[src/rtl/rsa_pkg.sv]
// Shared types and constants for the RSA key generator and its divider.
package rsa_pkg;

    localparam int KEY_W  = 16;
    localparam int T_W    = 18;
    localparam int LFSR_W = 8;

    // Feedback taps for x^8 + x^6 + x^5 + x^4 + 1 (bits 7, 5, 4, 3)
    localparam logic [LFSR_W-1:0] LFSR_TAPS = 8'hB8;

    typedef enum logic [3:0] {
        S_IDLE,
        S_REQ_P,
        S_WAIT_P,
        S_REQ_Q,
        S_WAIT_Q,
        S_CALC,
        S_DIV,
        S_UPD,
        S_CHECK,
        S_FIX,
        S_DONE,
        S_FAIL
    } state_t;

    function automatic logic [LFSR_W-1:0] lfsr_step(input logic [LFSR_W-1:0] v);
        return {v[LFSR_W-2:0], ^(v & LFSR_TAPS)};
    endfunction

endpackage

[src/rtl/rsa_keygen_div16_seq.sv]
// Sequential restoring 16/16 divider: one quotient bit per cycle, done pulses
// after the last bit. A zero divisor naturally yields quo = FFFF, rem = dividend.
module div16_seq
    import rsa_pkg::*;
(
    input  logic             clk,
    input  logic             rst_n,
    input  logic             go,
    input  logic [KEY_W-1:0] dividend,
    input  logic [KEY_W-1:0] divisor,
    output logic [KEY_W-1:0] quo,
    output logic [KEY_W-1:0] rem,
    output logic             done
);

    localparam int CNT_W = $clog2(KEY_W + 1);

    logic [KEY_W-1:0] r_acc;
    logic [KEY_W-1:0] r_quo;
    logic [KEY_W-1:0] r_div;
    logic [CNT_W-1:0] r_cnt;
    logic             r_done;

    logic [KEY_W:0]   w_shift;
    logic [KEY_W-1:0] w_diff;
    logic             w_ge;

    // The remainder is always below the divisor, so the shifted partial
    // remainder needs one extra bit only for the compare.
    assign w_shift = {r_acc, r_quo[KEY_W-1]};
    assign w_ge    = (w_shift >= {1'b0, r_div});
    assign w_diff  = w_shift[KEY_W-1:0] - r_div;

    always_ff @(posedge clk or negedge rst_n) begin
        if (!rst_n) begin
            r_acc  <= '0;
            r_quo  <= '0;
            r_div  <= '0;
            r_cnt  <= '0;
            r_done <= 1'b0;
        end else begin
            r_done <= 1'b0;
            if (go) begin
                r_acc <= '0;
                r_quo <= dividend;
                r_div <= divisor;
                r_cnt <= CNT_W'(KEY_W);
            end else if (r_cnt != '0) begin
                r_acc  <= w_ge ? w_diff : w_shift[KEY_W-1:0];
                r_quo  <= {r_quo[KEY_W-2:0], w_ge};
                r_cnt  <= r_cnt - CNT_W'(1);
                r_done <= (r_cnt == CNT_W'(1));
            end
        end
    end

    assign quo  = r_quo;
    assign rem  = r_acc;
    assign done = r_done;

endmodule

[src/rtl/rsa_keygen.sv]
// RSA key generator: fetches two primes, picks the smallest coprime odd e and
// derives d = e^-1 mod phi with an iterative extended Euclid loop.
module rsa_keygen
    import rsa_pkg::*;
#(
    parameter logic [KEY_W-1:0]  E_START   = 16'd3,
    parameter logic [LFSR_W-1:0] LFSR_SEED = 8'hA5
)(
    input  logic              clk,
    input  logic              rst_n,
    input  logic              start,
    output logic              prime_req,
    output logic [LFSR_W-1:0] prime_idx,
    input  logic [7:0]        prime_in,
    input  logic              prime_vld,
    output logic              busy,
    output logic              key_vld,
    output logic              err,
    output logic [KEY_W-1:0]  n,
    output logic [KEY_W-1:0]  e,
    output logic [KEY_W-1:0]  d
);

    state_t r_state;
    state_t w_state_next;

    logic [LFSR_W-1:0]     r_lfsr;
    logic [7:0]            r_p;
    logic [7:0]            r_q;
    logic [KEY_W-1:0]      r_phi;
    logic [KEY_W-1:0]      r_e_cur;
    logic [KEY_W-1:0]      r_old_r;
    logic [KEY_W-1:0]      r_r;
    logic signed [T_W-1:0] r_old_t;
    logic signed [T_W-1:0] r_t;
    logic                  r_div_pend;

    logic                  r_prime_req;
    logic [LFSR_W-1:0]     r_prime_idx;
    logic                  r_busy;
    logic                  r_key_vld;
    logic                  r_err;
    logic [KEY_W-1:0]      r_n;
    logic [KEY_W-1:0]      r_e;
    logic [KEY_W-1:0]      r_d;

    logic [KEY_W-1:0]      w_pm1;
    logic [KEY_W-1:0]      w_qm1;
    logic [KEY_W-1:0]      w_phi;
    logic [KEY_W-1:0]      w_n;
    logic [KEY_W:0]        w_e_inc;
    logic signed [T_W-1:0] w_qt;
    logic signed [T_W-1:0] w_t_new;
    logic [KEY_W-1:0]      w_d_fix;
    logic [LFSR_W-1:0]     w_lfsr_next;
    logic                  w_div_go;
    logic                  w_div_done;
    logic                  w_req_next;
    logic [KEY_W-1:0]      w_quo;
    logic [KEY_W-1:0]      w_rem;

    assign w_lfsr_next = lfsr_step(r_lfsr);
    assign w_pm1       = {8'd0, r_p} - KEY_W'(1);
    assign w_qm1       = {8'd0, r_q} - KEY_W'(1);
    assign w_phi       = w_pm1 * w_qm1;
    assign w_n         = {8'd0, r_p} * {8'd0, r_q};
    assign w_e_inc     = {1'b0, r_e_cur} + (KEY_W+1)'(2);
    // Coefficients stay within +/-phi, so an 18-bit product never wraps.
    assign w_qt        = $signed({2'b00, w_quo}) * r_t;
    assign w_t_new     = r_old_t - w_qt;
    assign w_d_fix     = r_old_t[KEY_W-1:0] + (r_old_t[T_W-1] ? r_phi : '0);
    assign w_req_next  = (w_state_next == S_REQ_P) || (w_state_next == S_REQ_Q);

    div16_seq u_div (
        .clk      (clk),
        .rst_n    (rst_n),
        .go       (w_div_go),
        .dividend (r_old_r),
        .divisor  (r_r),
        .quo      (w_quo),
        .rem      (w_rem),
        .done     (w_div_done)
    );

    always_ff @(posedge clk or negedge rst_n) begin
        if (!rst_n) begin
            r_state <= S_IDLE;
        end else begin
            r_state <= w_state_next;
        end
    end

    always_comb begin
        w_state_next = r_state;
        w_div_go     = 1'b0;
        case (r_state)
            S_IDLE:   if (start) w_state_next = S_REQ_P;
            S_REQ_P:  w_state_next = S_WAIT_P;
            S_WAIT_P: if (prime_vld) w_state_next = S_REQ_Q;
            S_REQ_Q:  w_state_next = S_WAIT_Q;
            S_WAIT_Q: if (prime_vld) w_state_next = S_CALC;
            S_CALC:   w_state_next = ((r_p == r_q) || (E_START >= w_phi)) ? S_FAIL : S_DIV;
            S_DIV: begin
                w_div_go = !r_div_pend;
                if (w_div_done) w_state_next = S_UPD;
            end
            S_UPD:    w_state_next = (w_rem == '0) ? S_CHECK : S_DIV;
            S_CHECK: begin
                if (r_old_r == KEY_W'(1))        w_state_next = S_FIX;
                else if (w_e_inc >= {1'b0, r_phi}) w_state_next = S_FAIL;
                else                             w_state_next = S_DIV;
            end
            S_FIX:    w_state_next = S_DONE;
            S_DONE:   w_state_next = S_IDLE;
            S_FAIL:   w_state_next = S_IDLE;
            default:  w_state_next = S_IDLE;
        endcase
    end

    always_ff @(posedge clk or negedge rst_n) begin
        if (!rst_n) begin
            r_lfsr      <= LFSR_SEED;
            r_p         <= '0;
            r_q         <= '0;
            r_phi       <= '0;
            r_e_cur     <= '0;
            r_old_r     <= '0;
            r_r         <= '0;
            r_old_t     <= '0;
            r_t         <= '0;
            r_div_pend  <= 1'b0;
            r_prime_req <= 1'b0;
            r_prime_idx <= '0;
            r_busy      <= 1'b0;
            r_key_vld   <= 1'b0;
            r_err       <= 1'b0;
            r_n         <= '0;
            r_e         <= '0;
            r_d         <= '0;
        end else begin
            r_lfsr      <= w_lfsr_next;
            r_prime_req <= w_req_next;
            if (w_req_next) r_prime_idx <= w_lfsr_next;

            if (w_div_go)        r_div_pend <= 1'b1;
            else if (w_div_done) r_div_pend <= 1'b0;

            case (r_state)
                S_IDLE: if (start) begin
                    r_busy    <= 1'b1;
                    r_key_vld <= 1'b0;
                    r_err     <= 1'b0;
                end
                S_WAIT_P: if (prime_vld) r_p <= prime_in;
                S_WAIT_Q: if (prime_vld) r_q <= prime_in;
                S_CALC: begin
                    r_phi   <= w_phi;
                    r_e_cur <= E_START;
                    r_old_r <= w_phi;
                    r_r     <= E_START;
                    r_old_t <= '0;
                    r_t     <= T_W'(1);
                end
                S_UPD: begin
                    r_old_r <= r_r;
                    r_r     <= w_rem;
                    r_old_t <= r_t;
                    r_t     <= w_t_new;
                end
                S_CHECK: if (r_old_r != KEY_W'(1)) begin
                    r_e_cur <= w_e_inc[KEY_W-1:0];
                    r_old_r <= r_phi;
                    r_r     <= w_e_inc[KEY_W-1:0];
                    r_old_t <= '0;
                    r_t     <= T_W'(1);
                end
                S_FIX: begin
                    r_n <= w_n;
                    r_e <= r_e_cur;
                    r_d <= w_d_fix;
                end
                default: ;
            endcase

            if (w_state_next == S_DONE) begin
                r_key_vld <= 1'b1;
                r_busy    <= 1'b0;
            end
            if (w_state_next == S_FAIL) begin
                r_err  <= 1'b1;
                r_busy <= 1'b0;
            end
        end
    end

    assign prime_req = r_prime_req;
    assign prime_idx = r_prime_idx;
    assign busy      = r_busy;
    assign key_vld   = r_key_vld;
    assign err       = r_err;
    assign n         = r_n;
    assign e         = r_e;
    assign d         = r_d;

endmodule

[config.mk]
export PLATFORM = ihp-sg13g2
export DESIGN_NAME = rsa_keygen
export DESIGN_NICKNAME = d
export VERILOG_FILES = /design/src/rtl/rsa_pkg.sv /design/src/rtl/rsa_keygen_div16_seq.sv /design/src/rtl/rsa_keygen.sv
export SDC_FILE = /design/constraint.sdc
export NUM_CORES = 1
export LEC_CHECK = 0
export BUFFER_PORTS_ARGS = -buffer_cell sg13g2_buf_4
export CAP_MARGIN = 20
export CORE_AREA = 30 30 421 424
export DETAILED_ROUTE_END_ITERATION = 16
export DIE_AREA = 0 0 451 454
export SLEW_MARGIN = 25
export SYNTH_ARGS = -nofsm -noshare
export SYNTH_HDL_FRONTEND = slang
export SYNTH_SLANG_ARGS = --single-unit
[constraint.sdc]
create_clock -name clk -period 6.8 [get_ports clk]
set_input_delay 0.68 -clock clk [delete_from_list [all_inputs] [get_ports clk]]
set_output_delay 0.68 -clock clk [all_outputs]
set_load 0.01 [all_outputs]
[ihp-sg13g2_excerpts/config.mk]
# Excerpt of ihp-sg13g2/config.mk
# A value set with ?= is a default, which the design's own settings replace.
export DONT_USE_CELLS += \
sg13g2_lgcp_1 \
sg13g2_sighold \
sg13g2_slgcp_1 \
sg13g2_dfrbp_2
export CORE_MARGIN ?= 17.5
export PLACE_DENSITY ?= 0.65
export MIN_ROUTING_LAYER    ?= Metal2
export MAX_ROUTING_LAYER    ?= Metal5
[ihp-sg13g2_excerpts/tech.lef]
# Excerpt of ihp-sg13g2/lef/sg13g2_tech.lef
LAYER Metal1
  TYPE ROUTING ;
  DIRECTION HORIZONTAL ;
  PITCH 0.42 ;
  WIDTH 0.16 ;
END Metal1
LAYER Metal2
  TYPE ROUTING ;
  DIRECTION VERTICAL ;
  PITCH 0.48 ;
  WIDTH 0.20 ;
END Metal2
LAYER Metal3
  TYPE ROUTING ;
  DIRECTION HORIZONTAL ;
  PITCH 0.42 ;
  WIDTH 0.20 ;
END Metal3
LAYER Metal4
  TYPE ROUTING ;
  DIRECTION VERTICAL ;
  PITCH 0.48 ;
  WIDTH 0.20 ;
END Metal4
LAYER Metal5
  TYPE ROUTING ;
  DIRECTION HORIZONTAL ;
  PITCH 0.42 ;
  WIDTH 0.20 ;
END Metal5
# Excerpt of ihp-sg13g2/lef/sg13g2_stdcell.lef
SITE CoreSite
  CLASS CORE ;
  SIZE 0.48 BY 3.78 ;
END CoreSite
[ihp-sg13g2_excerpts/setRC.tcl]
# Excerpt of ihp-sg13g2/setRC.tcl
# kohm/um and pF/um, for estimates until the routed wires are extracted.
set_layer_rc -layer Metal2 -resistance 2.53519E-03 -capacitance 1.69121E-04
set_layer_rc -layer Metal3 -resistance 1.54329E-03 -capacitance 1.82832E-04
set_layer_rc -layer Metal4 -resistance 6.31424E-04 -capacitance 1.66454E-04
set_layer_rc -layer Metal5 -resistance 6.84051E-04 -capacitance 8.57431E-05
set_wire_rc -signal -resistance 2.07259E-03 -capacitance 1.73072E-04
set_wire_rc -clock -resistance 2.48603E-03 -capacitance 1.44812E-04
[ihp-sg13g2_excerpts/cells.lib]
/* Parts of the Liberty data used for synthesis and timing (excerpt, values as in the source).
   Cells: for some kinds of gate, the type with the most total area after synthesis of run 1. It
   also covers part of the worst setup path after synthesis of run 1. Some of that path's arcs have
   their delay table, in full. Everything else is left out. */
/* ihp-sg13g2/lib/sg13g2_stdcell_typ_1p20V_25C.lib */
library (sg13g2_stdcell_typ_1p20V_25C) {
  delay_model : table_lookup;
  capacitive_load_unit (1,pf);
  leakage_power_unit : "1pW";
  time_unit : "1ns";
  voltage_unit : "1V";
  input_threshold_pct_fall : 50;
  input_threshold_pct_rise : 50;
  nom_temperature : 25;
  nom_voltage : 1.2;
  output_threshold_pct_fall : 50;
  output_threshold_pct_rise : 50;
  slew_lower_threshold_pct_fall : 20;
  slew_lower_threshold_pct_rise : 20;
  slew_upper_threshold_pct_fall : 80;
  slew_upper_threshold_pct_rise : 80;
  operating_conditions (sg13g2_stdcell_typ_1p20V_25C) {
    process : 1;
    temperature : 25;
    voltage : 1.2;
  }
  lu_table_template (TIMING_DELAY_7x7ds1) {
    variable_1 : input_net_transition;
    variable_2 : total_output_net_capacitance;
  }
  cell (sg13g2_a21oi_1) {
    area : 9.072;
    pin (Y) {
      direction : "output";
      function : "!((A1*A2)+B1)";
      max_capacitance : 0.3;
      timing () {
        related_pin : "A2";
        timing_sense : negative_unate;
        timing_type : combinational;
        cell_fall (TIMING_DELAY_7x7ds1) {
          index_1 ("0.0186, 0.0966, 0.174, 0.3294, 0.6408, 1.263, 2.5074");
          index_2 ("0.001, 0.0234, 0.039, 0.0648, 0.108, 0.18, 0.3");
          values ( \
            "0.0437264, 0.138243, 0.202253, 0.307777, 0.484323, 0.777835, 1.26719", \
            "0.0725252, 0.175583, 0.240124, 0.345771, 0.522307, 0.816419, 1.30523", \
            "0.0914559, 0.207923, 0.275062, 0.381905, 0.558629, 0.85247, 1.34211", \
            "0.117786, 0.261257, 0.336195, 0.449849, 0.629933, 0.924408, 1.41415", \
            "0.153592, 0.344823, 0.436272, 0.566693, 0.762833, 1.06775, 1.55973", \
            "0.200996, 0.46861, 0.587389, 0.752247, 0.983912, 1.32493, 1.84301", \
            "0.265774, 0.637842, 0.805929, 1.027, 1.32473, 1.73945, 2.33171" \
          );
        }
      }
    }
    pin (A1) {
      direction : "input";
      capacitance : 0.00301392;
      rise_capacitance : 0.00298592;
      fall_capacitance : 0.00304192;
    }
    pin (A2) {
      direction : "input";
      capacitance : 0.00304949;
      rise_capacitance : 0.00309582;
      fall_capacitance : 0.00300316;
    }
    pin (B1) {
      direction : "input";
      capacitance : 0.00287829;
      rise_capacitance : 0.0029488;
      fall_capacitance : 0.00280779;
    }
  }
  cell (sg13g2_dfrbpq_1) {
    area : 48.9888;
    cell_leakage_power : 510.516;
    pin (Q) {
      direction : "output";
      function : "IQ";
      max_capacitance : 0.3;
    }
    pin (CLK) {
      direction : "input";
      capacitance : 0.00276968;
      rise_capacitance : 0.00296935;
      fall_capacitance : 0.00253673;
    }
    pin (D) {
      direction : "input";
      capacitance : 0.00141962;
      rise_capacitance : 0.00140953;
      fall_capacitance : 0.00142972;
    }
    pin (RESET_B) {
      direction : "input";
      capacitance : 0.00508666;
      rise_capacitance : 0.00509659;
      fall_capacitance : 0.00507838;
    }
    ff (IQ,IQN) {
      clear : "RESET_B'";
      clocked_on : "CLK";
      next_state : "D";
    }
  }
  cell (sg13g2_nand2_1) {
    area : 7.2576;
    pin (Y) {
      direction : "output";
      function : "!(A*B)";
      max_capacitance : 0.3;
      timing () {
        related_pin : "B";
        timing_sense : negative_unate;
        timing_type : combinational;
        cell_fall (TIMING_DELAY_7x7ds1) {
          index_1 ("0.0186, 0.0966, 0.174, 0.3294, 0.6408, 1.263, 2.5074");
          index_2 ("0.001, 0.0234, 0.039, 0.0648, 0.108, 0.18, 0.3");
          values ( \
            "0.0350609, 0.128175, 0.191859, 0.297118, 0.473446, 0.766725, 1.25585", \
            "0.0596944, 0.16506, 0.229528, 0.335047, 0.5114, 0.805367, 1.2942", \
            "0.0739712, 0.196359, 0.264002, 0.370969, 0.547623, 0.84148, 1.33094", \
            "0.0923331, 0.247586, 0.323694, 0.43819, 0.618674, 0.913244, 1.40263", \
            "0.116725, 0.327295, 0.421046, 0.55329, 0.750662, 1.05624, 1.54838", \
            "0.151386, 0.445147, 0.56843, 0.735453, 0.970356, 1.31214, 1.83084", \
            "0.202186, 0.606791, 0.781096, 1.00635, 1.30755, 1.72415, 2.31785" \
          );
        }
      }
    }
    pin (A) {
      direction : "input";
      capacitance : 0.00288593;
      rise_capacitance : 0.00292764;
      fall_capacitance : 0.00284422;
    }
    pin (B) {
      direction : "input";
      capacitance : 0.00297812;
      rise_capacitance : 0.00309603;
      fall_capacitance : 0.0028602;
    }
  }
  cell (sg13g2_nor4_1) {
    area : 10.8864;
    pin (Y) {
      direction : "output";
      function : "!(A+B+C+D)";
      max_capacitance : 0.3;
      timing () {
        related_pin : "B";
        timing_sense : negative_unate;
        timing_type : combinational;
        cell_rise (TIMING_DELAY_7x7ds1) {
          index_1 ("0.0186, 0.0966, 0.174, 0.3294, 0.6408, 1.263, 2.5074");
          index_2 ("0.001, 0.0234, 0.039, 0.0648, 0.108, 0.18, 0.3");
          values ( \
            "0.110973, 0.377816, 0.561058, 0.863887, 1.37066, 2.21586, 3.62286", \
            "0.136035, 0.404107, 0.587948, 0.891238, 1.39861, 2.24406, 3.65119", \
            "0.152795, 0.425111, 0.609337, 0.912966, 1.42021, 2.26533, 3.6744", \
            "0.176436, 0.465207, 0.650311, 0.954239, 1.46609, 2.30749, 3.71512", \
            "0.20601, 0.536736, 0.730395, 1.03846, 1.54689, 2.39279, 3.80151", \
            "0.242056, 0.649116, 0.865109, 1.19216, 1.71385, 2.56176, 3.97013", \
            "0.303205, 0.820733, 1.07775, 1.44935, 2.01475, 2.89457, 4.31428" \
          );
        }
      }
    }
    pin (A) {
      direction : "input";
      capacitance : 0.00298675;
      rise_capacitance : 0.0029524;
      fall_capacitance : 0.00302109;
    }
    pin (B) {
      direction : "input";
      capacitance : 0.003003;
      rise_capacitance : 0.00299387;
      fall_capacitance : 0.00301212;
    }
    pin (C) {
      direction : "input";
      capacitance : 0.00297233;
      rise_capacitance : 0.00298617;
      fall_capacitance : 0.00295848;
    }
    pin (D) {
      direction : "input";
      capacitance : 0.00283259;
      rise_capacitance : 0.00292446;
      fall_capacitance : 0.00274073;
    }
  }
  cell (sg13g2_o21ai_1) {
    area : 9.072;
    cell_leakage_power : 126.64;
    pin (Y) {
      direction : "output";
      function : "!((A1+A2)*B1)";
      max_capacitance : 0.3;
    }
    pin (A1) {
      direction : "input";
      capacitance : 0.00337155;
      rise_capacitance : 0.00346418;
      fall_capacitance : 0.00327892;
    }
    pin (A2) {
      direction : "input";
      capacitance : 0.0033406;
      rise_capacitance : 0.00352754;
      fall_capacitance : 0.00315366;
    }
    pin (B1) {
      direction : "input";
      capacitance : 0.00320963;
      rise_capacitance : 0.00329962;
      fall_capacitance : 0.00311964;
    }
  }
  cell (sg13g2_xnor2_1) {
    area : 14.5152;
    cell_leakage_power : 194.767;
    pin (Y) {
      direction : "output";
      function : "!(A^B)";
      max_capacitance : 0.3;
    }
    pin (A) {
      direction : "input";
      capacitance : 0.00562179;
      rise_capacitance : 0.00565498;
      fall_capacitance : 0.0055886;
    }
    pin (B) {
      direction : "input";
      capacitance : 0.00508831;
      rise_capacitance : 0.00510961;
      fall_capacitance : 0.00506701;
    }
  }
}
Yosys cells after proc, flatten, opt, wreduce, memory -nomap -nowiden
Index checks and enable logic that the tools add are counted.
{"block": "word_totals", "regBits": 243, "in_bits": 12, "output_inout_bits": 60, "wordCells": 118}
{"block": "classes", "addsub": 7, "n_mul": 3, "order_cmp": 3, "eq_ne": 18, "mux": 39, "n_reduce_logical": 24}
{"operator": "2-to-1 mux 16 bit", "count": 8}
{"operator": "one-hot mux 18 bit (3 select lines)", "count": 2}
{"operator": "one-hot mux 16 bit (3 select lines)", "count": 2}
{"operator": "one-hot mux 4 bit (10 select lines)", "count": 1}
{"operator": "2-to-1 mux 18 bit", "count": 2}
{"operator": ">= comparator 17 x 16 -> 1 bit", "count": 2}
{"operator": "2-to-1 mux 4 bit", "count": 8}
{"operator": "one-hot mux 16 bit (2 select lines)", "count": 1}
{"operator": "multiplier 17 x 18 -> 18 bit", "count": 1}
{"operator": "subtractor 18 bit", "count": 1}
{"operator": "subtractor 8 x 1 -> 9 bit, second input constant", "count": 2}
{"operator": "adder 16 x 2 -> 17 bit, second input constant", "count": 1}
{"operator": "adder 16 bit", "count": 1}
{"operator": "equality test 16 x 1 -> 1 bit, second input constant", "count": 1}
{"operator": "equality test 4 x 3 -> 1 bit, second input constant", "count": 4}
{"operator": "equality test 4 bit, second input constant", "count": 4}
{"operator": ">= comparator 2 x 16 -> 1 bit, first input constant", "count": 1}
{"operator": "logical NOT 16 bit", "count": 1}
{"operator": "multiplier 8 x 8 -> 16 bit", "count": 1}
{"operator": "multiplier 9 x 9 -> 16 bit", "count": 1}
{"operator": "inequality test 16 x 1 -> 1 bit, second input constant", "count": 1}
{"operator": "subtractor 16 bit", "count": 1}
{"operator": "AND reduction 2 bit", "count": 7}
{"operator": "nonzero test 2 bit", "count": 7}
{"operator": "other kinds (14)", "count": 33}

Logic depth before layout (Yosys ltp)
Gate-level depths: netlist of run 1.
{"block": "depth", "depth_word": 9, "ltp_mapped": 30, "ltp_nobuf": 20}

By module
A second synthesis of run 1 with hierarchy kept.
{"block": "unflattened", "cells_unflattened": 4184, "area_unflattened_um2": 50654.1}
{"mod": "rsa_keygen", "n_inst": 1, "cells_per_inst": 3793, "area_per_inst_um2": 44693.9, "seq_area_each_um2": 9258.9}
{"mod": "div16_seq", "n_inst": 1, "cells_per_inst": 391, "area_per_inst_um2": 5960.3, "seq_area_each_um2": 2645.4}

Worst setup path after synthesis of run 1
No wires, ideal clock.
{"block": "synth_path", "kind": "register -> register", "from": "reg r_p[0]", "to": "reg r_state[3]", "arrival_ns": 3.273, "path_slack_ns": 3.407, "stages_incl_launch_ff": 29, "synth_period_minus_slack_ns": 3.393, "cell_sequence": "dfrbpq_1 buf_8 or4_1 buf_4 o21ai_1 buf_4 a21oi_1 o21ai_1 buf_2 mux2_1 buf_4 and3_1 buf_2 nor4_1 a221oi_1 buf_2 mux2_1 nor4_1 xnor2_1 and2_2 a21oi_2 o21ai_1 nand2_1 xnor2_1 nand4_1 or4_1 buf_2 a21o_1 nand3_1"}
{"block": "synth_via", "elab_chain_cells": 6}
{"element": "from (decl)", "line": "rsa_keygen.sv:28", "text": "logic [7:0] r_p;"}
{"element": "from (signal assigned)", "line": "rsa_keygen.sv:154", "text": "S_WAIT_P: if (prime_vld) r_p <= prime_in;"}
{"element": "subtractor 8 x 1 -> 9 bit", "line": "rsa_keygen.sv:63", "text": "assign w_pm1 = {8'd0, r_p} - KEY_W'(1);"}
{"element": "multiplier 9 x 9 -> 16 bit", "line": "rsa_keygen.sv:65", "text": "assign w_phi = w_pm1 * w_qm1;"}
{"element": ">= comparator 2 x 16 -> 1 bit", "line": "rsa_keygen.sv:102", "text": "S_CALC: w_state_next = ((r_p == r_q) || (E_START >= w_phi)) ? S_FAIL : S_DIV;"}
{"element": "logical OR 1 bit *", "line": "rsa_keygen.sv:102"}
{"element": "2-to-1 mux 4 bit *", "line": "rsa_keygen.sv:102"}
{"element": "one-hot mux 4 bit (10 select lines) *", "line": "rsa_keygen.sv:96", "text": "case (r_state)"}
{"element": "named net w_state_next[3]", "line": "rsa_keygen.sv:25", "text": "state_t w_state_next;"}
{"element": "to (signal assigned)", "line": "rsa_keygen.sv:89", "text": "r_state <= w_state_next;"}
{"element": "to (decl)", "line": "rsa_keygen.sv:24", "text": "state_t r_state;"}
The timed path passes the listed nets; every way through them passes the cells marked *.
A chain may end at the register's enable or synchronous reset.

Final worst setup path of run 1
{"block": "layout_path", "from": "reg r_q[2]", "to": "reg r_err, in the netlist err"}
{"block": "layout_via", "elab_chain_cells": 9}
{"element": "from (decl)", "line": "rsa_keygen.sv:29", "text": "logic [7:0] r_q;"}
{"element": "from (signal assigned)", "line": "rsa_keygen.sv:155", "text": "S_WAIT_Q: if (prime_vld) r_q <= prime_in;"}
{"element": "subtractor 8 x 1 -> 9 bit", "line": "rsa_keygen.sv:64", "text": "assign w_qm1 = {8'd0, r_q} - KEY_W'(1);"}
{"element": "multiplier 9 x 9 -> 16 bit", "line": "rsa_keygen.sv:65"}
{"element": ">= comparator 2 x 16 -> 1 bit", "line": "rsa_keygen.sv:102"}
{"element": "logical OR 1 bit *", "line": "rsa_keygen.sv:102"}
{"element": "2-to-1 mux 4 bit *", "line": "rsa_keygen.sv:102"}
{"element": "one-hot mux 4 bit (10 select lines) *", "line": "rsa_keygen.sv:96"}
{"element": "equality test 4 bit *", "line": "rsa_keygen.sv:189", "text": "if (w_state_next == S_FAIL) begin"}
{"element": "nonzero test 2 bit (no source line)"}
{"element": "AND reduction 2 bit (no source line)"}
{"element": "to (signal assigned)", "line": "rsa_keygen.sv:136", "text": "r_err <= 1'b0;"}
{"element": "to (signal assigned)", "line": "rsa_keygen.sv:152", "text": "r_err <= 1'b0;"}
{"element": "to (signal assigned)", "line": "rsa_keygen.sv:190", "text": "r_err <= 1'b1;"}
{"element": "to (decl)", "line": "rsa_keygen.sv:42", "text": "logic r_err;"}
Every way passes the cells marked *; elsewhere a longest branch is shown, timed or not.

The excerpt's cells in the synthesized netlist of run 1
{"cell": "dfrbpq_1", "count": 243, "area_um2": 11904.3}
{"cell": "xnor2_1", "count": 450, "area_um2": 6531.8}
{"cell": "o21ai_1", "count": 542, "area_um2": 4917.0}
{"cell": "nand2_1", "count": 584, "area_um2": 4238.4}
{"cell": "a21oi_1", "count": 268, "area_um2": 2431.3}
{"cell": "nor4_1", "count": 44, "area_um2": 479.0}
{"cell": "types not in the excerpt (33)", "count": 2262, "area_um2": 22465.3}
{"cell": "total", "count": 4393, "area_um2": 52967.2}

Cell delays on the worst setup path before layout of run 1
No wires, ideal clock.
{"block": "synth_path_start", "kind": "register -> register", "launch_clk_at_ns": 0.0000}
{"cell": "dfrbpq_1", "pins": "CLK -> Q", "edges": "rise -> fall", "input_slew_ns": 0.0000, "fanout": 1, "load_cap_pF": 0.0084, "arc_delay_ns": 0.1635}
{"cell": "buf_8", "pins": "A -> X", "edges": "fall -> fall", "input_slew_ns": 0.0358, "fanout": 5, "load_cap_pF": 0.0225, "arc_delay_ns": 0.0788}
{"cell": "or4_1", "pins": "A -> X", "edges": "fall -> fall", "input_slew_ns": 0.0246, "fanout": 1, "load_cap_pF": 0.0036, "arc_delay_ns": 0.1982}
{"cell": "buf_4", "pins": "A -> X", "edges": "fall -> fall", "input_slew_ns": 0.0438, "fanout": 6, "load_cap_pF": 0.0206, "arc_delay_ns": 0.0882}
{"cell": "o21ai_1", "pins": "A2 -> Y", "edges": "fall -> rise", "input_slew_ns": 0.0314, "fanout": 1, "load_cap_pF": 0.0039, "arc_delay_ns": 0.0836}
{"cell": "buf_4", "pins": "A -> X", "edges": "rise -> rise", "input_slew_ns": 0.0764, "fanout": 10, "load_cap_pF": 0.0321, "arc_delay_ns": 0.1275}
{"cell": "a21oi_1", "pins": "A2 -> Y", "edges": "rise -> fall", "input_slew_ns": 0.0505, "fanout": 2, "load_cap_pF": 0.0054, "arc_delay_ns": 0.0748}
{"cell": "o21ai_1", "pins": "A2 -> Y", "edges": "fall -> rise", "input_slew_ns": 0.0571, "fanout": 1, "load_cap_pF": 0.0027, "arc_delay_ns": 0.0850}
{"cell": "buf_2", "pins": "A -> X", "edges": "rise -> rise", "input_slew_ns": 0.0688, "fanout": 3, "load_cap_pF": 0.0154, "arc_delay_ns": 0.1024}
{"cell": "mux2_1", "pins": "S -> X", "edges": "rise -> fall", "input_slew_ns": 0.0447, "fanout": 1, "load_cap_pF": 0.0036, "arc_delay_ns": 0.1573}
{"cell": "buf_4", "pins": "A -> X", "edges": "fall -> fall", "input_slew_ns": 0.0375, "fanout": 6, "load_cap_pF": 0.0198, "arc_delay_ns": 0.0846}
{"cell": "and3_1", "pins": "B -> X", "edges": "fall -> fall", "input_slew_ns": 0.0307, "fanout": 1, "load_cap_pF": 0.0026, "arc_delay_ns": 0.0754}
{"cell": "[5 not listed]"}
{"cell": "nor4_1", "pins": "B -> Y", "edges": "fall -> rise", "input_slew_ns": 0.0355, "fanout": 1, "load_cap_pF": 0.0051, "arc_delay_ns": 0.1654}
{"cell": "xnor2_1", "pins": "B -> Y", "edges": "rise -> rise", "input_slew_ns": 0.1490, "fanout": 4, "load_cap_pF": 0.0113, "arc_delay_ns": 0.1575}
{"cell": "and2_2", "pins": "A -> X", "edges": "rise -> rise", "input_slew_ns": 0.1386, "fanout": 2, "load_cap_pF": 0.0115, "arc_delay_ns": 0.1509}
{"cell": "a21oi_2", "pins": "A1 -> Y", "edges": "rise -> fall", "input_slew_ns": 0.0460, "fanout": 4, "load_cap_pF": 0.0157, "arc_delay_ns": 0.0787}
{"cell": "o21ai_1", "pins": "A1 -> Y", "edges": "fall -> rise", "input_slew_ns": 0.0680, "fanout": 2, "load_cap_pF": 0.0062, "arc_delay_ns": 0.1219}
{"cell": "nand2_1", "pins": "B -> Y", "edges": "rise -> fall", "input_slew_ns": 0.1028, "fanout": 2, "load_cap_pF": 0.0086, "arc_delay_ns": 0.0970}
{"cell": "xnor2_1", "pins": "A -> Y", "edges": "fall -> rise", "input_slew_ns": 0.0704, "fanout": 3, "load_cap_pF": 0.0102, "arc_delay_ns": 0.1281}
{"cell": "nand4_1", "pins": "C -> Y", "edges": "rise -> fall", "input_slew_ns": 0.1225, "fanout": 1, "load_cap_pF": 0.0025, "arc_delay_ns": 0.1229}
{"cell": "or4_1", "pins": "B -> X", "edges": "fall -> fall", "input_slew_ns": 0.0737, "fanout": 1, "load_cap_pF": 0.0026, "arc_delay_ns": 0.2062}
{"cell": "buf_2", "pins": "A -> X", "edges": "fall -> fall", "input_slew_ns": 0.0409, "fanout": 3, "load_cap_pF": 0.0116, "arc_delay_ns": 0.0858}
{"cell": "a21o_1", "pins": "A2 -> X", "edges": "fall -> fall", "input_slew_ns": 0.0318, "fanout": 2, "load_cap_pF": 0.0058, "arc_delay_ns": 0.1197}
{"cell": "nand3_1", "pins": "B -> Y", "edges": "fall -> rise", "input_slew_ns": 0.0371, "fanout": 1, "load_cap_pF": 0.0014, "arc_delay_ns": 0.0373}
{"block": "synth_path_end", "arrival_ns": 3.2732, "required_ns": 6.6805, "path_slack_ns": 3.4072}

==> impl_metrics.json, run 1 <==
{
  "slew_headroom_pct": 64.4,
  "drv_fanout": 0,
  "clkSinkCount": 243,
  "dieArea_mm2": 0.205,
  "maxSlewViolCount": 0,
  "netlist_area_mm2": 0.0530,
  "tapCellCount": 0,
  "min_period_ps": 4700,
  "syn_inst": 4393,
  "core-area_mm2": 0.154,
  "stdcell_count": 4322,
  "chipWidth_um": 451,
  "ys_seq_elements": 243,
  "numPortBuffers": 71,
  "cp.required_ps": 6950,
  "rows": 104,
  "hold_class": "reg2reg",
  "synth.most_common_cell": "nand2_1",
  "io_pins": 72,
  "maxCapViolCount": 0,
  "h-tree-depth": 3,
  "crit_chain": "or4_1, buf_1, o21ai_1, a221oi_1, or3_1, nor4_1, o21ai_1, and3_1, nor4_1, xnor2_1, o21ai_1, a21oi_2, nor2_1, a21oi_2, o21ai_1, nand2_1, xnor2_1, nand4_1, or4_1, a21oi_2, or3_1",
  "dr_total_vias": 29124,
  "num_antenna_cells": 0,
  "die-height_um": 454,
  "cts-resized-gates": 0,
  "crit_slowest_cell": "nor4_1",
  "metal4_usage_pct": 0.365,
  "path_buf_inv": 1,
  "clockRootBuffer": "buf_16",
  "gp_congestion": 0.543,
  "placedCellCount": 4279,
  "finalSetupViolations": 0,
  "fin_worst_skew_ps": 10.4,
  "crit_arrival_ps": 4850,
  "grt_most_used_layer": "Metal2",
  "grt_pass1_vias": 27591,
  "max_slew.worst_pin.slew_ps": 891,
  "rsz0062_at_grt": "false",
  "post-cts-setup-buffer-count": 0,
  "post-route-util_pct": 34.8,
  "synthTopCellsByArea": "dfrbpq_1 22%, xnor2_1 12%, o21ai_1 9.3%",
  "start_util_pct": 34.5,
  "grt_first_pass_wirelength_um": 188000,
  "status": "complete, no violations",
  "critical_path_class": "reg2reg",
  "clk_pin_slew_ps": 30,
  "post_drt_wl_per_cell_um": 28.6,
  "grtUsagemetal3_pct": 11.8,
  "drtIter0Drc": 1955,
  "hold_buffers": 0,
  "drtPass1Iterations": 4,
  "synth_cell_types": 39,
  "synth_area_per_cell_um2": 12.1,
  "clock.fmax_ghz": 0.213,
  "cts_made_buffers": 40,
  "crit_path_start_kind": "register",
  "grt_max_degree": 9,
  "routed_wl_um": 124000,
  "synthTopCellsByCount": "584 x nand2_1, 542 x o21ai_1, 450 x xnor2_1, 352 x buf_1, 329 x nor2_1",
  "worst-path-max-fanout": 8,
  "yosys_warnings": 1,
  "gr-total-overflow": 0,
  "setup_tns_ps": 0,
  "grtUsagemetal2_pct": 18.5,
  "clk_latency_ps": 270,
  "fillers": 10208,
  "hold_violations": 0,
  "antenna_found_initial": 0,
  "yosysSeqAreaShare_pct": 22.5,
  "whs_ps": 233,
  "postRouteAntennaNets": 0,
  "drive_gt1_share_pct": 3.33,
  "cts_tree": "done",
  "clock_path_buffers": 3,
  "finalNetCount": 4333,
  "syn_to_final_growth_pct": 0.894,
  "avgViaCountPerCell": 6.74,
  "cp-end-kind": "register",
  "dp_hpwl_um": 101000,
  "synth_top_area_share_pct": 22.5,
  "ys.flop_type": "dfrbpq_1",
  "drc": 0,
  "gr-usage-all-layers_pct": 7.53,
  "syn_nets": 4405,
  "synth_top_area_cell": "dfrbpq_1",
  "period_share_pct": 69.1,
  "max_stage_delay_ps": 590,
  "crit_family": "simple AND/OR/NAND/NOR gates",
  "crit_top_cell": "o21ai_1"
}
==> cells in the final DEF, fill, tap and decap left out, types with 93 or more instances in the layout <==
cell / instances
o21ai_1: 542
inv_1: 174
nand2b_1: 93
dfrbpq_1: 243
xnor2_1: 450
xor2_1: 118
buf_1: 354
a21oi_1: 268
nand3_1: 120
nand2_1: 584
nor3_1: 101
a22oi_1: 112
nor2_1: 329
mux2_1: 95
and2_1: 114
==> metal layers <==
layer,wire length (µm),vias to the layer above
Metal1,-,14670
Metal2,62000,13285
Metal3,53100,1126
Metal4,8030,43
Metal5,580,-
==> cells by family (layout without fill, tap and decap cells) <==
kind of cell	count (synthesis)	count (layout)	share of synthesized area, %
AO/OA/AOI/OAI	1086	1086	20.4
XOR/XNOR	568	568	15.6
buffers and inverters	714	643	11.3
flip-flops	243	243	22.5
multiplexers	95	95	3.25
AND/OR/NAND/NOR	1687	1687	27.0
==> path summary, 6_finish.rpt <==
path | endpoint | depth (start not counted) | slack (ps) | startpoint
worst max-delay path | err | 21 | 2100 | r_q[2]
worst min-delay path | r_lfsr[4] | 0 | 230 | r_lfsr[3]
worst max register to register | err | 21 | 2100 | r_q[2]
worst min register to register | r_lfsr[4] | 0 | 230 | r_lfsr[3]
max in group asynchronous | r_old_r[9] | 7 | 4710 | rst_n
min in group asynchronous | n[7] | 1 | 630 | rst_n
==> registers in the layout, summed over array words and instances (netlist names), 4 cells and up <==
register / cells
r_t: 18
u_div.rem: 16
d: 16
r_r: 16
n: 16
r_phi: 16
r_q: 8
r_old_r: 16
r_state: 4
e: 16
u_div.r_div: 16
r_p: 8
r_e_cur: 16
u_div.quo: 16
prime_idx: 8
r_lfsr: 8
r_old_t: 18
u_div.r_cnt: 5
==> metrics by stage <==
stage          setup WS, ps  area (µm²)
6_report               2100       53400
5_1_grt                1720       53400
4_1_cts                2210       53400
3_5_place_dp           2230       51600
3_3_place_gp           2340       51600
2_1_floorplan          3410       53000
==> final cells by class <==
class                   count  area [µm²]  area share (%)
clock buffers              42        1880            3.52
clock inverters             1        7.26          0.0136
inverters                 175         954            1.79
multi-input cells        3436       35100            65.7
flip-flops and latches    243       11900            22.3
repair buffers            425        3600            6.74
Power of run 1 is not shown: default switching activity piles up to over one toggle a cycle in this logic, so the estimate is an artifact.
==> inputs of run 2 (changes only) <==
--- a/config.mk
+++ b/config.mk
@@ -5,11 +5,12 @@
 export SDC_FILE = /design/constraint.sdc
 export NUM_CORES = 1
 export LEC_CHECK = 0
+export ABC_AREA = 1
 export BUFFER_PORTS_ARGS = -buffer_cell sg13g2_buf_4
 export CAP_MARGIN = 20
-export CORE_AREA = 30 30 421 424
+export CORE_AREA = 30 30 374 377
 export DETAILED_ROUTE_END_ITERATION = 16
-export DIE_AREA = 0 0 451 454
+export DIE_AREA = 0 0 404 407
 export SLEW_MARGIN = 25
 export SYNTH_ARGS = -nofsm -noshare
 export SYNTH_HDL_FRONTEND = slang
==> constraint.sdc (replaced) <==
create_clock -name clk -period 4.1 [get_ports clk]
set_input_delay 0.41 -clock clk [delete_from_list [all_inputs] [get_ports clk]]
set_output_delay 0.41 -clock clk [all_outputs]
set_load 0.01 [all_outputs]
==> run 2 against run 1 <==
Against the previous run:
- setup slack worse by 1800 ps
- core utilization up 2.3 points
- critical path depth up 11
- clock-buffer cell count unchanged
- die area down 20%
- routed wire length down 30%
- synthesized cell count down 24%
- clock skew up 4.0 ps
- fmax up 24%
- cell count down 19%
==> impl_metrics.json, run 2 <==
{
  "drive_gt1_share_pct": 6.69,
  "slew_headroom_pct": 82.9,
  "drtPass1Iterations": 5,
  "synth_area_per_cell_um2": 12.2,
  "grt_max_degree": 9,
  "drv_fanout": 0,
  "whs_ps": 230,
  "clk_latency_ps": 270,
  "crit_top_cell": "nand2_2",
  "avgViaCountPerCell": 5.94,
  "gr-usage-all-layers_pct": 6.64,
  "hold_violations": 0,
  "maxCapViolCount": 0,
  "synthTopCellsByArea": "dfrbpq_1 29%, nand2_1 12%, xor2_1 10%",
  "cp-end-kind": "register",
  "grt_first_pass_wirelength_um": 133000,
  "ys.flop_type": "dfrbpq_1",
  "chipWidth_um": 404,
  "placedCellCount": 3418,
  "post_drt_wl_per_cell_um": 24.7,
  "synth_top_area_share_pct": 29.0,
  "fin_worst_skew_ps": 14.4,
  "worst-path-max-fanout": 6,
  "clk_pin_slew_ps": 30,
  "min_period_ps": 3780,
  "syn_nets": 3371,
  "tapCellCount": 0,
  "num_antenna_cells": 0,
  "gp_congestion": 0.487,
  "syn_inst": 3359,
  "finalNetCount": 3492,
  "synth_top_area_cell": "dfrbpq_1",
  "clkSinkCount": 243,
  "final-seq-area_mm2": 0.0119,
  "dr_total_vias": 20690,
  "place_ws_ps": 187,
  "maxSlewViolCount": 0,
  "synthTopCellsByCount": "688 x nand2_1, 315 x inv_1, 287 x xor2_1, 253 x xnor2_1, 243 x dfrbpq_1",
  "crit_slowest_cell": "dfrbpq_1",
  "syn_to_final_growth_pct": 6.91,
  "hold_buffers": 0,
  "grt_pass1_vias": 20406,
  "dp_hpwl_um": 70700,
  "period_share_pct": 92.2,
  "crit_path_start_kind": "register",
  "cts_made_buffers": 40,
  "rows": 91,
  "h-tree-depth": 3,
  "layout_common_cells": "683 x nand2_1, 312 x inv_1, 287 x xor2_1, 253 x xnor2_1, 242 x dfrbpq_1",
  "postRouteAntennaNets": 0,
  "yosysSeqAreaShare_pct": 29.0,
  "crit_arrival_ps": 3930,
  "synth.most_common_cell": "nand2_1",
  "clock.fmax_ghz": 0.265,
  "layout_commonest_cell": "nand2_1",
  "clock_path_buffers": 3,
  "cp.required_ps": 4250,
  "die-height_um": 407,
  "rsz0062_at_grt": "true",
  "clockRootBuffer": "buf_16",
  "top_regs": "r_old_t x18, r_t x18",
  "setup_tns_ps": 0,
  "fin_ws_ps": 321,
  "status": "complete, no violations",
  "synth_cell_types": 35,
  "core-area_mm2": 0.118,
  "dieArea_mm2": 0.164,
  "finalSetupViolations": 0,
  "cts_tree": "done",
  "fillers": 7780,
  "max_stage_delay_ps": 230,
  "yosys_warnings": 1,
  "antenna_found_initial": 0,
  "drc": 0,
  "max_slew.worst_pin.slew_ps": 430,
  "drtIter0Drc": 804,
  "io_pins": 72,
  "hold_class": "reg2reg",
  "critical_path_class": "reg2reg",
  "numPortBuffers": 71,
  "multi_input_area_mm2": 0.0257,
  "stdcell_count": 3481,
  "netlist_area_mm2": 0.0410,
  "start_util_pct": 34.7,
  "gr-total-overflow": 0,
  "routed_wl_um": 86000,
  "ys_seq_elements": 243
}
==> run 2: cell types whose count changed after synthesis, moves of 83 or more <==
cell | before | now
o21ai_1 | 542 | 231
buf_1 | 352 | 155
xnor2_1 | 450 | 253
xor2_1 | 118 | 287
inv_1 | 174 | 315
nand2_1 | 584 | 688
nor2_1 | 329 | 237
mux2_1 | 95 | 9
nor3_1 | 101 | 18
==> run 2: path summary, 6_finish.rpt <==
path	startpoint	endpoint	slack, ps	cells after the start
worst max register to register	r_q[1]	err	320	32
min in group asynchronous	rst_n	d[15]	360	1
worst min register to register	r_lfsr[3]	r_lfsr[4]	230	0
max in group asynchronous	rst_n	u_div.rem[4]	2530	6
worst min-delay path	r_lfsr[3]	r_lfsr[4]	230	0
worst max-delay path	r_q[1]	err	320	32
==> run 2: worst max-delay path: cells and delay by family (launching register included) <==
kind | cells | cell delay [ps]
flip-flops | 1 | 230
AND/OR/NAND/NOR | 22 | 2000
AO/OA/AOI/OAI | 1 | 80
XOR/XNOR | 7 | 1140
buffers and inverters | 2 | 220
==> run 2: layout make-up <==
type,count,share of cell area (%)
clock buffer,42,4.30
clock inverter,1,0.0166
inverter,326,4.12
multi-input combinational,2600,58.6
sequential,243,27.2
timing repair buffer,269,5.77
==> run 2: metrics by stage <==
step | util, % | cell area (µm²)
after floorplan | - | 41000
after global placement | 35.3 | 41700
after detailed placement | 35.3 | 41700
after CTS | 36.9 | 43600
after global routing | 37.1 | 43800
final | 37.1 | 43800
==> run 2: kinds of logic after synthesis <==
| logic type | count (synthesis) | share of synthesized area (%) |
|---|---|---|
| xor+xnor | 540 | 19.1 |
| flops | 243 | 29.0 |
| mux | 9 | 0.398 |
| compound gates | 557 | 13.4 |
| simple gates | 1494 | 29.7 |
| buf+inv | 516 | 8.34 |
==> run 2: metal layers <==
metal / part of all wire (%) / vias to the layer above / wire [µm] / global-route usage [%]
Metal2: 51 / 9257 / 43500 / 15.5
Metal4: 3.1 / 10 / 2650 / 0.0661
Metal5: 0.065 / - / 56 / 0.00409
Metal1: - / 11009 / - / -
Metal3: 46 / 414 / 39800 / 11.4
==> run 2: timing repair <==
action                     4_1_cts  5_1_grt
setup buffers                    0       20
setup endpoints to repair        0       11
gates resized for setup          0       13
Power of run 2 is left out for the same reason.
